[config.mk]
export PLATFORM = ihp-sg13g2
export DESIGN_NAME = debounce_ctrl_flat
export DESIGN_NICKNAME = d
export VERILOG_FILES = /design/src/rtl/debounce_if.sv /design/src/rtl/debounce_ctrl.sv /design/src/flat_wrapper.sv
export SDC_FILE = /design/constraint.sdc
export NUM_CORES = 1
export LEC_CHECK = 0
export BUFFER_PORTS_ARGS = -buffer_cell sg13g2_buf_1
export CORE_UTILIZATION = 32
export CTS_CLUSTER_DIAMETER = 40
export DETAILED_ROUTE_END_ITERATION = 8
export PLACE_DENSITY = 0.57
export SLEW_MARGIN = 10
export SYNTH_ARGS = -nofsm -noshare
export SYNTH_HDL_FRONTEND = slang
export SYNTH_SLANG_ARGS = --single-unit
export TNS_END_PERCENT = 1
[constraint.sdc]
create_clock -name clk -period 1 [get_ports clk]
set_input_delay 0.15 -clock clk [delete_from_list [all_inputs] [get_ports clk]]
set_output_delay 0.15 -clock clk [all_outputs]
set_load 0.02 [all_outputs]
[src/rtl/debounce_if.sv]
// Debounce controller bus: synchronized button levels in, debounced level
// and press/release event pulses out, one bit per channel.
interface debounce_if #(
  parameter int N_BTN = 4
);
  logic [N_BTN-1:0] sync_btn;
  logic [N_BTN-1:0] btn_level;
  logic [N_BTN-1:0] btn_press;
  logic [N_BTN-1:0] btn_release;

  modport master (
    output sync_btn,
    input  btn_level,
    input  btn_press,
    input  btn_release
  );

  modport slave (
    input  sync_btn,
    output btn_level,
    output btn_press,
    output btn_release
  );
endinterface

[src/rtl/debounce_ctrl.sv]
// Multi-channel button debouncer. Each channel is an independent
// IDLE/ARM/HELD/REL machine with its own stability counter. It has
// registered level, press and release outputs, and an optional
// auto-repeat of the press pulse while the button is held.
module debounce_ctrl #(
  parameter int N_BTN         = 4,
  parameter int DEBNC_CYCLES  = 4,
  parameter int REPEAT_CYCLES = 0
) (
  input  logic      clk,
  input  logic      rst_n,
  debounce_if.slave bus
);

  localparam int            CW       = $clog2(DEBNC_CYCLES + 1);
  localparam logic [CW-1:0] DEB_TC   = CW'(DEBNC_CYCLES);
  localparam logic [CW-1:0] DEB_LAST = CW'(DEBNC_CYCLES - 1);

  typedef enum logic [1:0] {
    S_IDLE = 2'd0,
    S_ARM  = 2'd1,
    S_HELD = 2'd2,
    S_REL  = 2'd3
  } state_t;

  // Stability counter increment. It stops at the terminal count and never wraps.
  function automatic logic [CW-1:0] deb_inc(input logic [CW-1:0] c);
    return (c >= DEB_TC) ? DEB_TC : c + CW'(1);
  endfunction

  for (genvar i = 0; i < N_BTN; i++) begin : g_ch
    state_t        state, state_nxt;
    logic [CW-1:0] cnt, cnt_nxt;
    logic          level_q, press_q, release_q;
    logic          level_nxt, press_nxt, release_nxt;
    logic          btn;
    logic          rpt_hit;

    assign btn = bus.sync_btn[i];

    // Channel state, stability counter and registered outputs
    always_ff @(posedge clk or negedge rst_n) begin
      if (!rst_n) begin
        state     <= S_IDLE;
        cnt       <= '0;
        level_q   <= 1'b0;
        press_q   <= 1'b0;
        release_q <= 1'b0;
      end else begin
        state     <= state_nxt;
        cnt       <= cnt_nxt;
        level_q   <= level_nxt;
        press_q   <= press_nxt;
        release_q <= release_nxt;
      end
    end

    // Next-state logic. The edge that would bring the counter to
    // DEBNC_CYCLES is the accepting edge, so the counter only holds
    // values 0..DEBNC_CYCLES-1.
    always_comb begin
      state_nxt   = state;
      cnt_nxt     = cnt;
      level_nxt   = level_q;
      press_nxt   = 1'b0;
      release_nxt = 1'b0;
      case (state)
        S_IDLE: begin
          if (btn) begin
            state_nxt = S_ARM;
            cnt_nxt   = '0;
          end
        end
        S_ARM: begin
          if (!btn) begin
            state_nxt = S_IDLE;
            cnt_nxt   = '0;
          end else if (cnt == DEB_LAST) begin
            state_nxt = S_HELD;
            cnt_nxt   = '0;
            level_nxt = 1'b1;
            press_nxt = 1'b1;
          end else begin
            cnt_nxt = deb_inc(cnt);
          end
        end
        S_HELD: begin
          if (!btn) begin
            state_nxt = S_REL;
            cnt_nxt   = '0;
          end else if (rpt_hit) begin
            press_nxt = 1'b1;
          end
        end
        S_REL: begin
          if (btn) begin
            state_nxt = S_HELD;
            cnt_nxt   = '0;
          end else if (cnt == DEB_LAST) begin
            state_nxt   = S_IDLE;
            cnt_nxt     = '0;
            level_nxt   = 1'b0;
            release_nxt = 1'b1;
          end else begin
            cnt_nxt = deb_inc(cnt);
          end
        end
        default: begin
          state_nxt = S_IDLE;
          cnt_nxt   = '0;
        end
      endcase
    end

    if (REPEAT_CYCLES > 0) begin : g_rpt
      localparam int            RW       = $clog2(REPEAT_CYCLES + 1);
      localparam logic [RW-1:0] RPT_LAST = RW'(REPEAT_CYCLES - 1);

      logic [RW-1:0] rpt;
      logic          rpt_run;
      logic          rpt_clr;

      // The counter advances only on held-and-still-pressed cycles. It is
      // frozen through REL, and it is zeroed in ARM (entry to HELD) and on
      // any move to IDLE.
      assign rpt_run = (state == S_HELD) && btn;
      assign rpt_clr = (state == S_ARM) || (state_nxt == S_IDLE);
      assign rpt_hit = rpt_run && (rpt == RPT_LAST);

      // Auto-repeat period counter
      always_ff @(posedge clk or negedge rst_n) begin
        if (!rst_n) begin
          rpt <= '0;
        end else if (rpt_clr) begin
          rpt <= '0;
        end else if (rpt_run) begin
          rpt <= (rpt == RPT_LAST) ? '0 : rpt + RW'(1);
        end
      end
    end else begin : g_no_rpt
      assign rpt_hit = 1'b0;
    end

    assign bus.btn_level[i]   = level_q;
    assign bus.btn_press[i]   = press_q;
    assign bus.btn_release[i] = release_q;
  end

endmodule
[src/flat_wrapper.sv]
// flat-port wrapper written by rule: the top's interface ports become plain ports
module debounce_ctrl_flat 
#(
  parameter int N_BTN         = 4,
  parameter int DEBNC_CYCLES  = 4,
  parameter int REPEAT_CYCLES = 0
)
  (clk, rst_n, bus_sync_btn, bus_btn_level, bus_btn_press, bus_btn_release);
  debounce_if #(.N_BTN(N_BTN)) bus_i ();
  input  logic clk;
  input  logic rst_n;
  input wire logic [$bits(bus_i.sync_btn)-1:0] bus_sync_btn;
  output wire logic [$bits(bus_i.btn_level)-1:0] bus_btn_level;
  output wire logic [$bits(bus_i.btn_press)-1:0] bus_btn_press;
  output wire logic [$bits(bus_i.btn_release)-1:0] bus_btn_release;
  assign bus_i.sync_btn = bus_sync_btn;
  assign bus_btn_level = bus_i.btn_level;
  assign bus_btn_press = bus_i.btn_press;
  assign bus_btn_release = bus_i.btn_release;
  debounce_ctrl #(.N_BTN(N_BTN), .DEBNC_CYCLES(DEBNC_CYCLES), .REPEAT_CYCLES(REPEAT_CYCLES)) u_core (.clk(clk), .rst_n(rst_n), .bus(bus_i));
endmodule
==> impl_metrics.yaml, run 1 <==
floorplan:
  ioPinCount: 18
  rows: 23
  nWellTaps: 0
  coreArea_mm2: 0.007887
  start_util: 0.3372
  die_w_um: 126.2
  design.die.area_mm2: 0.01592
  die_h_um: 126.2
cells_and_area:
  final_common_cell: "dfrbpq_1"
  drive_above_1_share: 0.06098
  nNetsFinal: 172
  finalNonFillerCells: 164
  final_cell_mix: "dfrbpq_1, buf_1, o21ai_1, inv_1, buf_4"
  diodes: 0
  syn_to_final_growth_pct: 7.640
route:
  vias_per_cell: 5.982
  drc: 0
  wl_per_cell_um: 22.19
  routed_wl_um: 3639
  wl_metal2_um: 1956
  drt_iter0_drc: 15
  wl_metal4_um: 4
  ant_nets: 0
  vias: 981
  wl_metal3_um: 1678
  first_pass_iters: 4
cts:
  htree_num_levels: 3
  root_buffer: "buf_4"
  cts_sinks: 32
  cts_buffers: 9
  clkLatencyLatePin_ps: 220
  cts_resized: 0
  cts_tree: "built"
  hold_buffers: 0
  clockBufferDepth: 2
  clkTransAtPathRegs_ps: 40
  cts_setup_buffers: 0
logic_synthesis:
  yosys.area.top_type_share: 0.5894
  ys_warn_count: 1
  syn_nets: 151
  synth_area_leaders: "dfrbpq_1, o21ai_1, xor2_1, buf_1, xnor2_1"
  syn_area_mm2: 0.002660
  ys_seq_area_frac: 0.5894
  syn_avg_cell_area_um2: 18.34
  synth_cell_types: 19
  synth_top_area_cell: "dfrbpq_1"
  synthCells: 145
  ys_seq_elements: 32
setup_path:
  crit_type: "flip-flop to flip-flop"
  crit_slowest_cell: "xor2_1"
  path_cells: "xor2_1 -> xnor2_1 -> and2_1"
  critPathMaxFanout: 6
  required_ps: 1110
  cp-end-kind: "flip-flop"
  critPathLaunchType: "flip-flop"
  critPathBufInv: 0
  critPathArrivalTime_ps: 960
  cpPeakStageDelay_ps: 270
  cp_top_family: "XOR/XNOR gates"
grt:
  grt_pass1_vias: 1042
  grt_max_degree: 9
  grt_pass1_wl_um: 6091
  overflow: 0
  grt_usage: 0.03642
  grt_antenna_before_repair: 0
sta:
  clock_skew_ps: 4.685
  post-route-min-period_ps: 854.4
  slew_viol_final: 0
  fmax_mhz: 1170
  rsz0062_at_grt: "no"
  drv_fanout: 0
  finalSetupViolations: 0
  worst_pin_slew_ps: 255.2
  max-slew-margin-rel: 0.8982
  fin_tns_setup_ps: 0
  min_period_over_period: 0.8544
  finalHoldViolations: 0
place:
  dp_hpwl_um: 2723
  place_inst: 155
  portBuffers: 17
  gp_congestion: 0.4664
status:
  status: "finished clean"
power_and_ir_drop:
  power_density_mw_per_mm2: 1303
  leakage_nw: 324.5
  vdd_ir_drop_max_v: 0.003757
job:
  timing.max_cap.violations: 0
hold_path:
  worstHoldPathType: "input port to flip-flop"
power by group:
group | switching [W] | internal [W] | total, W
Combinational | 0.000356 | 0.000394 | 0.000750
Clock | 0.000288 | 0.000328 | 0.000616
Sequential | 0.000233 | 0.00213 | 0.00236
Total | 0.000877 | 0.00285 | 0.00373
layout make-up:
| cell class | instances | area, um^2 |
|---|---|---|
| Clock buffer | 9 | 130.6 |
| Fill cell | 507 | 5024 |
| Multi-Input combinational cell | 92 | 956.2 |
| Inverter | 9 | 48.99 |
| Sequential cell | 32 | 1568 |
| Timing Repair Buffer | 22 | 159.7 |
path summary, 6_finish.rpt:
kind	from	to	slack, ps	cells after the start
worst max-delay path	u_core.g_ch[2].state[1]	u_core.g_ch[2].cnt[2]	150	3
worst min-delay path	bus_sync_btn[3]	u_core.g_ch[3].release_q	140	2
worst max register to register	u_core.g_ch[2].state[1]	u_core.g_ch[2].cnt[2]	150	3
worst min register to register	u_core.g_ch[3].cnt[2]	u_core.g_ch[3].cnt[2]	290	1
max in group asynchronous	rst_n	u_core.g_ch[1].state[0]	490	2
min in group asynchronous	rst_n	u_core.g_ch[2].state[0]	210	1
through the flow:
| stage | area (um^2) | hold WS (ps) | setup slack [ps] | total power, W | utilization |
|---|---|---|---|---|---|
| 4_1_cts | 2863 | 124.1 | 155.4 | 0.003757 | 0.3630 |
| 6_report | 2863 | 138.3 | 145.6 | 0.003731 | 0.3630 |
| 2_1_floorplan | 2660 | 208.1 | 253.9 | 0.002944 | - |
| 3_5_place_dp | 2732 | 276.4 | 120.3 | 0.003126 | 0.3464 |
| 5_1_grt | 2863 | 128.1 | 91.59 | 0.003948 | 0.3630 |
| 3_3_place_gp | 2732 | 277.5 | 152.7 | 0.003090 | 0.3464 |
state kept, by name, indices dropped and copies added (netlist names):
name	count
u_core.g_ch.cnt	12
u_core.g_ch.level_q	4
u_core.g_ch.press_q	4
u_core.g_ch.release_q	4
u_core.g_ch.state	8
layer usage:
layer,track usage,part of all wire
Metal3,0.06104,0.46
Metal5,0,0
Metal4,0,0.0011
Metal2,0.08770,0.54
Yosys cell counts:
master and instances:
and2_1 7, buf_1 12, nor2b_1 8, nand2_1 8, dfrbpq_1 32, nand3_1 6, xnor2_1 6, mux2_2 1
nand4_1 5, a21o_1 1, xor2_1 8, inv_1 9, nand2b_1 8, o21ai_1 15, nor2_1 3, or2_1 4
mux2_1 3, nor3_1 5, nand3b_1 4
cells by family after synthesis:
kind of cell / count (synthesis) / share of synthesized area
and+or+nand+nor: 58 / 0.1992
DFF: 32 / 0.5894
buffers and inverters: 21 / 0.05116
AOI/OAI and AO/OA: 16 / 0.05593
xor gates and xnor gates: 14 / 0.07640
muxes: 4 / 0.02797
No activity file was read; power rests on OpenSTA's default activity.
==> run 2, diff against run 1 <==
--- a/config.mk
+++ b/config.mk
@@ -10,6 +10,7 @@
 export CTS_CLUSTER_DIAMETER = 40
 export DETAILED_ROUTE_END_ITERATION = 8
 export PLACE_DENSITY = 0.57
+export REMOVE_ABC_BUFFERS = 1
 export SLEW_MARGIN = 10
 export SYNTH_ARGS = -nofsm -noshare
 export SYNTH_HDL_FRONTEND = slang
==> impl_metrics.yaml, run 2 (synthesis gave the netlist of run 1 again) <==
sta:
  rsz0062_at_grt: "no"
  clock_skew_ps: 2.851
  min_period_over_period: 0.8513
  timing.final.ws_setup_ps: 148.7
  fin_tns_setup_ps: 0
  whs_ps: 139.5
  drv_fanout: 0
  finalHoldViolations: 0
  slew_viol_final: 0
  post-route-min-period_ps: 851.3
  max-slew-margin-rel: 0.8963
  finalSetupViolations: 0
  worst_pin_slew_ps: 260.0
  fmax_mhz: 1175
floorplan:
  nWellTaps: 0
  ioPinCount: 18
  die_w_um: 126.2
  die_h_um: 126.2
  design.die.area_mm2: 0.01592
  start_util: 0.3372
  rows: 23
  coreArea_mm2: 0.007887
cts:
  cts_tree: "built"
  hold_buffers: 0
  clkLatencyLatePin_ps: 220
  cts_buffers: 9
  root_buffer: "buf_4"
  clockBufferDepth: 2
  cts_sinks: 32
  cts_resized: 0
  clkTransAtPathRegs_ps: 30
  cts_setup_buffers: 0
  htree_num_levels: 3
place:
  dp_hpwl_um: 2686
  placedInstanceArea_mm2: 0.002752
  dp_slack_ps: 112.2
  gp_congestion: 0.4506
  portBuffers: 17
route:
  wl_metal2_um: 2002
  wl_metal4_um: 17
  ant_nets: 0
  wl_per_cell_um: 21.10
  routed_wl_um: 3460
  drc: 0
  vias: 969
  drt_iter0_drc: 39
  first_pass_iters: 4
  vias_per_cell: 5.909
  wl_metal3_um: 1440
setup_path:
  required_ps: 1100
  critPathArrivalTime_ps: 950
  setup.worst_path.start: "u_core.g_ch[2].state[1]"
  critPathLaunchType: "flip-flop"
  rr_startpoint: "u_core.g_ch[2].state[1]"
  reg2reg_slack_ps: 150
  r2r_cells: 3
  cp-end-kind: "flip-flop"
  critPathMaxFanout: 6
  rr_endpoint: "u_core.g_ch[2].cnt[2]"
  crit_type: "flip-flop to flip-flop"
power_and_ir_drop:
  vdd_ir_drop_max_v: 0.004735
  leakage_nw: 323.7
  power_density_mw_per_mm2: 1290
cells_and_area:
  largest_reg_flops: 12
  largest_register: "u_core.g_ch.cnt"
  drive_above_1_share: 0.07927
  largestRegisters: "u_core.g_ch.cnt: 12 flops, u_core.g_ch.state: 8 flops"
  final_cell_mix: "dfrbpq_1, buf_1, o21ai_1, inv_1, buf_4"
  final_common_cell: "dfrbpq_1"
  syn_to_final_growth_pct: 8.390
  diodes: 0
  fin_area_mm2: 0.002883
  nNetsFinal: 172
hold_path:
  worstHoldPathType: "input port to flip-flop"
  hold_start: "bus_sync_btn[3]"
  hold_depth: 2
  min_to: "u_core.g_ch[3].release_q"
grt:
  grt_usage: 0.03403
  grt_pass1_vias: 1036
  grt_pass1_wl_um: 5810
  overflow: 0
  grt_max_degree: 9
  grt_antenna_before_repair: 0
status:
  status: "finished clean"
job:
  timing.max_cap.violations: 0
## run 2: worst max path at each step
| stage | slack, ps | cells past startpoint | end |
|---|---|---|---|
| 4_1_cts | 140 | 3 | u_core.g_ch[2].cnt[2] |
| 2_1_floorplan | 250 | 3 | u_core.g_ch[2].cnt[2] |
| 5_1_grt | 80 | 3 | u_core.g_ch[2].cnt[2] |
| 6_report | 150 | 3 | u_core.g_ch[2].cnt[2] |
| 3_5_place_dp | 110 | 4 | u_core.g_ch[2].cnt[2] |
| 3_3_place_gp | 150 | 4 | u_core.g_ch[0].cnt[2] |
## run 2: power breakdown
part           total (W)  switching (W)  internal [W]
clock           0.000602       0.000274      0.000328
combinational   0.000757       0.000358      0.000398
sequential       0.00236       0.000229       0.00213
total            0.00372       0.000861       0.00286
## run 2: cell type report
cell class	count	area, um^2
clock buffer	9	130.6
fill	514	5004
inverter	9	48.99
multi-input combinational	92	956.2
sequential	32	1568
timing repair buffer	22	179.6
## run 2: per-stage QoR
| step | cells | total power, W | util |
|---|---|---|---|
| 6_report | 164 | 0.003720 | 0.3655 |
| 5_1_grt | 164 | 0.003912 | 0.3655 |
| 4_1_cts | 164 | 0.003743 | 0.3655 |
| 3_5_place_dp | 155 | 0.003125 | 0.3490 |
| 3_3_place_gp | 155 | 0.003087 | 0.3490 |
| 2_1_floorplan | 133 | 0.002940 | - |
## run 2: critical path, cell delays in order (launching register included)
cell and delay (ps):
dfrbpq_1 220, xor2_1 270, xnor2_1 150, and2_1 100
## run 2: per-layer routing
| metal | global-route usage | vias to the layer above | part of all wire |
|---|---|---|---|
| Metal4 | 0 | 0 | 0.0049 |
| Metal3 | 0.05090 | 4 | 0.42 |
| Metal2 | 0.09009 | 431 | 0.58 |
| Metal5 | 0 | - | 0 |
| Metal1 | - | 534 | - |
==> run 3, diff against run 2 <==
--- a/config.mk
+++ b/config.mk
@@ -10,7 +10,9 @@
 export CTS_CLUSTER_DIAMETER = 40
 export DETAILED_ROUTE_END_ITERATION = 8
 export PLACE_DENSITY = 0.57
+export RECOVER_POWER = 25
 export REMOVE_ABC_BUFFERS = 1
+export SKIP_LAST_GASP = 1
 export SLEW_MARGIN = 10
 export SYNTH_ARGS = -nofsm -noshare
 export SYNTH_HDL_FRONTEND = slang
==> impl_metrics.yaml, run 3 (synthesis gave the netlist of run 1 again) <==
sta:
  fin_tns_setup_ps: 0
  slew_viol_final: 0
  rsz0062_at_grt: "no"
  drv_fanout: 0
  finalHoldViolations: 0
  worst_pin_slew_ps: 260.0
  timing.final.ws_setup_ps: 148.7
  whs_ps: 139.5
  min_period_over_period: 0.8513
  max-slew-margin-rel: 0.8963
  fmax_mhz: 1175
  finalSetupViolations: 0
  post-route-min-period_ps: 851.3
  clock_skew_ps: 2.851
place:
  dp_slack_ps: 112.2
  gp_congestion: 0.4506
  place_inst: 155
  dp_hpwl_um: 2686
  portBuffers: 17
  placedInstanceArea_mm2: 0.002752
cts:
  cts_buffers: 9
  clkTransAtPathRegs_ps: 30
  cts_sinks: 32
  hold_buffers: 0
  clkLatencyLatePin_ps: 220
  cts_setup_buffers: 0
  htree_num_levels: 3
  cts_tree: "built"
  root_buffer: "buf_4"
  clockBufferDepth: 2
  cts_resized: 0
floorplan:
  ioPinCount: 18
  die_h_um: 126.2
  coreArea_mm2: 0.007887
  design.die.area_mm2: 0.01592
  nWellTaps: 0
  start_util: 0.3372
  rows: 23
  die_w_um: 126.2
cells_and_area:
  finalNonFillerCells: 164
  diodes: 0
  final_cell_mix: "dfrbpq_1, buf_1, o21ai_1, inv_1, buf_4"
  largest_register: "u_core.g_ch.cnt"
  final_common_cell: "dfrbpq_1"
  fin_area_mm2: 0.002865
  syn_to_final_growth_pct: 7.708
  drive_above_1_share: 0.06707
  largestRegisters: "u_core.g_ch.cnt: 12 flops, u_core.g_ch.state: 8 flops"
  nNetsFinal: 172
  largest_reg_flops: 12
  fillers: 515
route:
  vias_per_cell: 5.890
  first_pass_iters: 4
  wl_metal2_um: 2003
  ant_nets: 0
  wl_per_cell_um: 21.08
  vias: 966
  wl_metal3_um: 1436
  drt_iter0_drc: 38
  routed_wl_um: 3457
  wl_metal4_um: 17
  drc: 0
setup_path:
  cp-end-kind: "flip-flop"
  required_ps: 1100
  crit_type: "flip-flop to flip-flop"
  critPathMaxFanout: 6
  critPathArrivalTime_ps: 950
  setup.worst_path.start: "u_core.g_ch[2].state[1]"
  rr_startpoint: "u_core.g_ch[2].state[1]"
  critPathLaunchType: "flip-flop"
grt:
  overflow: 0
  grt_pass1_vias: 1036
  grt_usage: 0.03403
  grt_pass1_wl_um: 5810
  grt_max_degree: 9
  grt_antenna_before_repair: 0
power_and_ir_drop:
  power_density_mw_per_mm2: 1297
  leakage_nw: 324.2
  vdd_ir_drop_max_v: 0.004734
hold_path:
  worstHoldPathType: "input port to flip-flop"
  hold_start: "bus_sync_btn[3]"
job:
  timing.max_cap.violations: 0
status:
  status: "finished clean"
==> run 3: power breakdown <==
group	internal, W	total [W]	switching (W)
combinational	0.000395	0.000753	0.000358
clock	0.000328	0.000602	0.000274
sequential	0.00213	0.00236	0.000229
total	0.00285	0.00372	0.000860
==> run 3: layer usage <==
metal / track usage / up-vias / share of wire
Metal1: - / 534 / -
Metal2: 0.09009 / 428 / 0.58
Metal3: 0.05090 / 4 / 0.42
Metal4: 0 / 0 / 0.0049
Metal5: 0 / - / 0
==> run 3: stage by stage <==
step           power (W)    util
5_1_grt         0.003908  0.3632
3_3_place_gp    0.003087  0.3490
2_1_floorplan   0.002940       -
6_report        0.003716  0.3632
3_5_place_dp    0.003125  0.3490
4_1_cts         0.003743  0.3655
==> run 3: path summary, 6_finish.rpt <==
check                           depth (start not counted)                        to  slack, ps
worst max-delay path                                    3     u_core.g_ch[2].cnt[2]        150
worst min-delay path                                    2  u_core.g_ch[3].release_q        140
worst max register to register                          3     u_core.g_ch[2].cnt[2]        150
worst min register to register                          1     u_core.g_ch[2].cnt[2]        290
max in group asynchronous                               3     u_core.g_ch[1].cnt[0]        390
min in group asynchronous                               1   u_core.g_ch[2].state[0]        230
==> run 3: layout make-up <==
cell class / count / area [um^2] / area share
Clock buffer: 9 / 130.6 / 0.04560
Timing Repair Buffer: 22 / 161.5 / 0.05636
Sequential cell: 32 / 1568 / 0.5472
Inverter: 9 / 48.99 / 0.01710
Multi-Input combinational cell: 92 / 956.2 / 0.3338
==> run 3: critical path, stage by stage, from the launching register on <==
cell,delay [ps]
dfrbpq_1,220
xor2_1,270
xnor2_1,150
and2_1,100
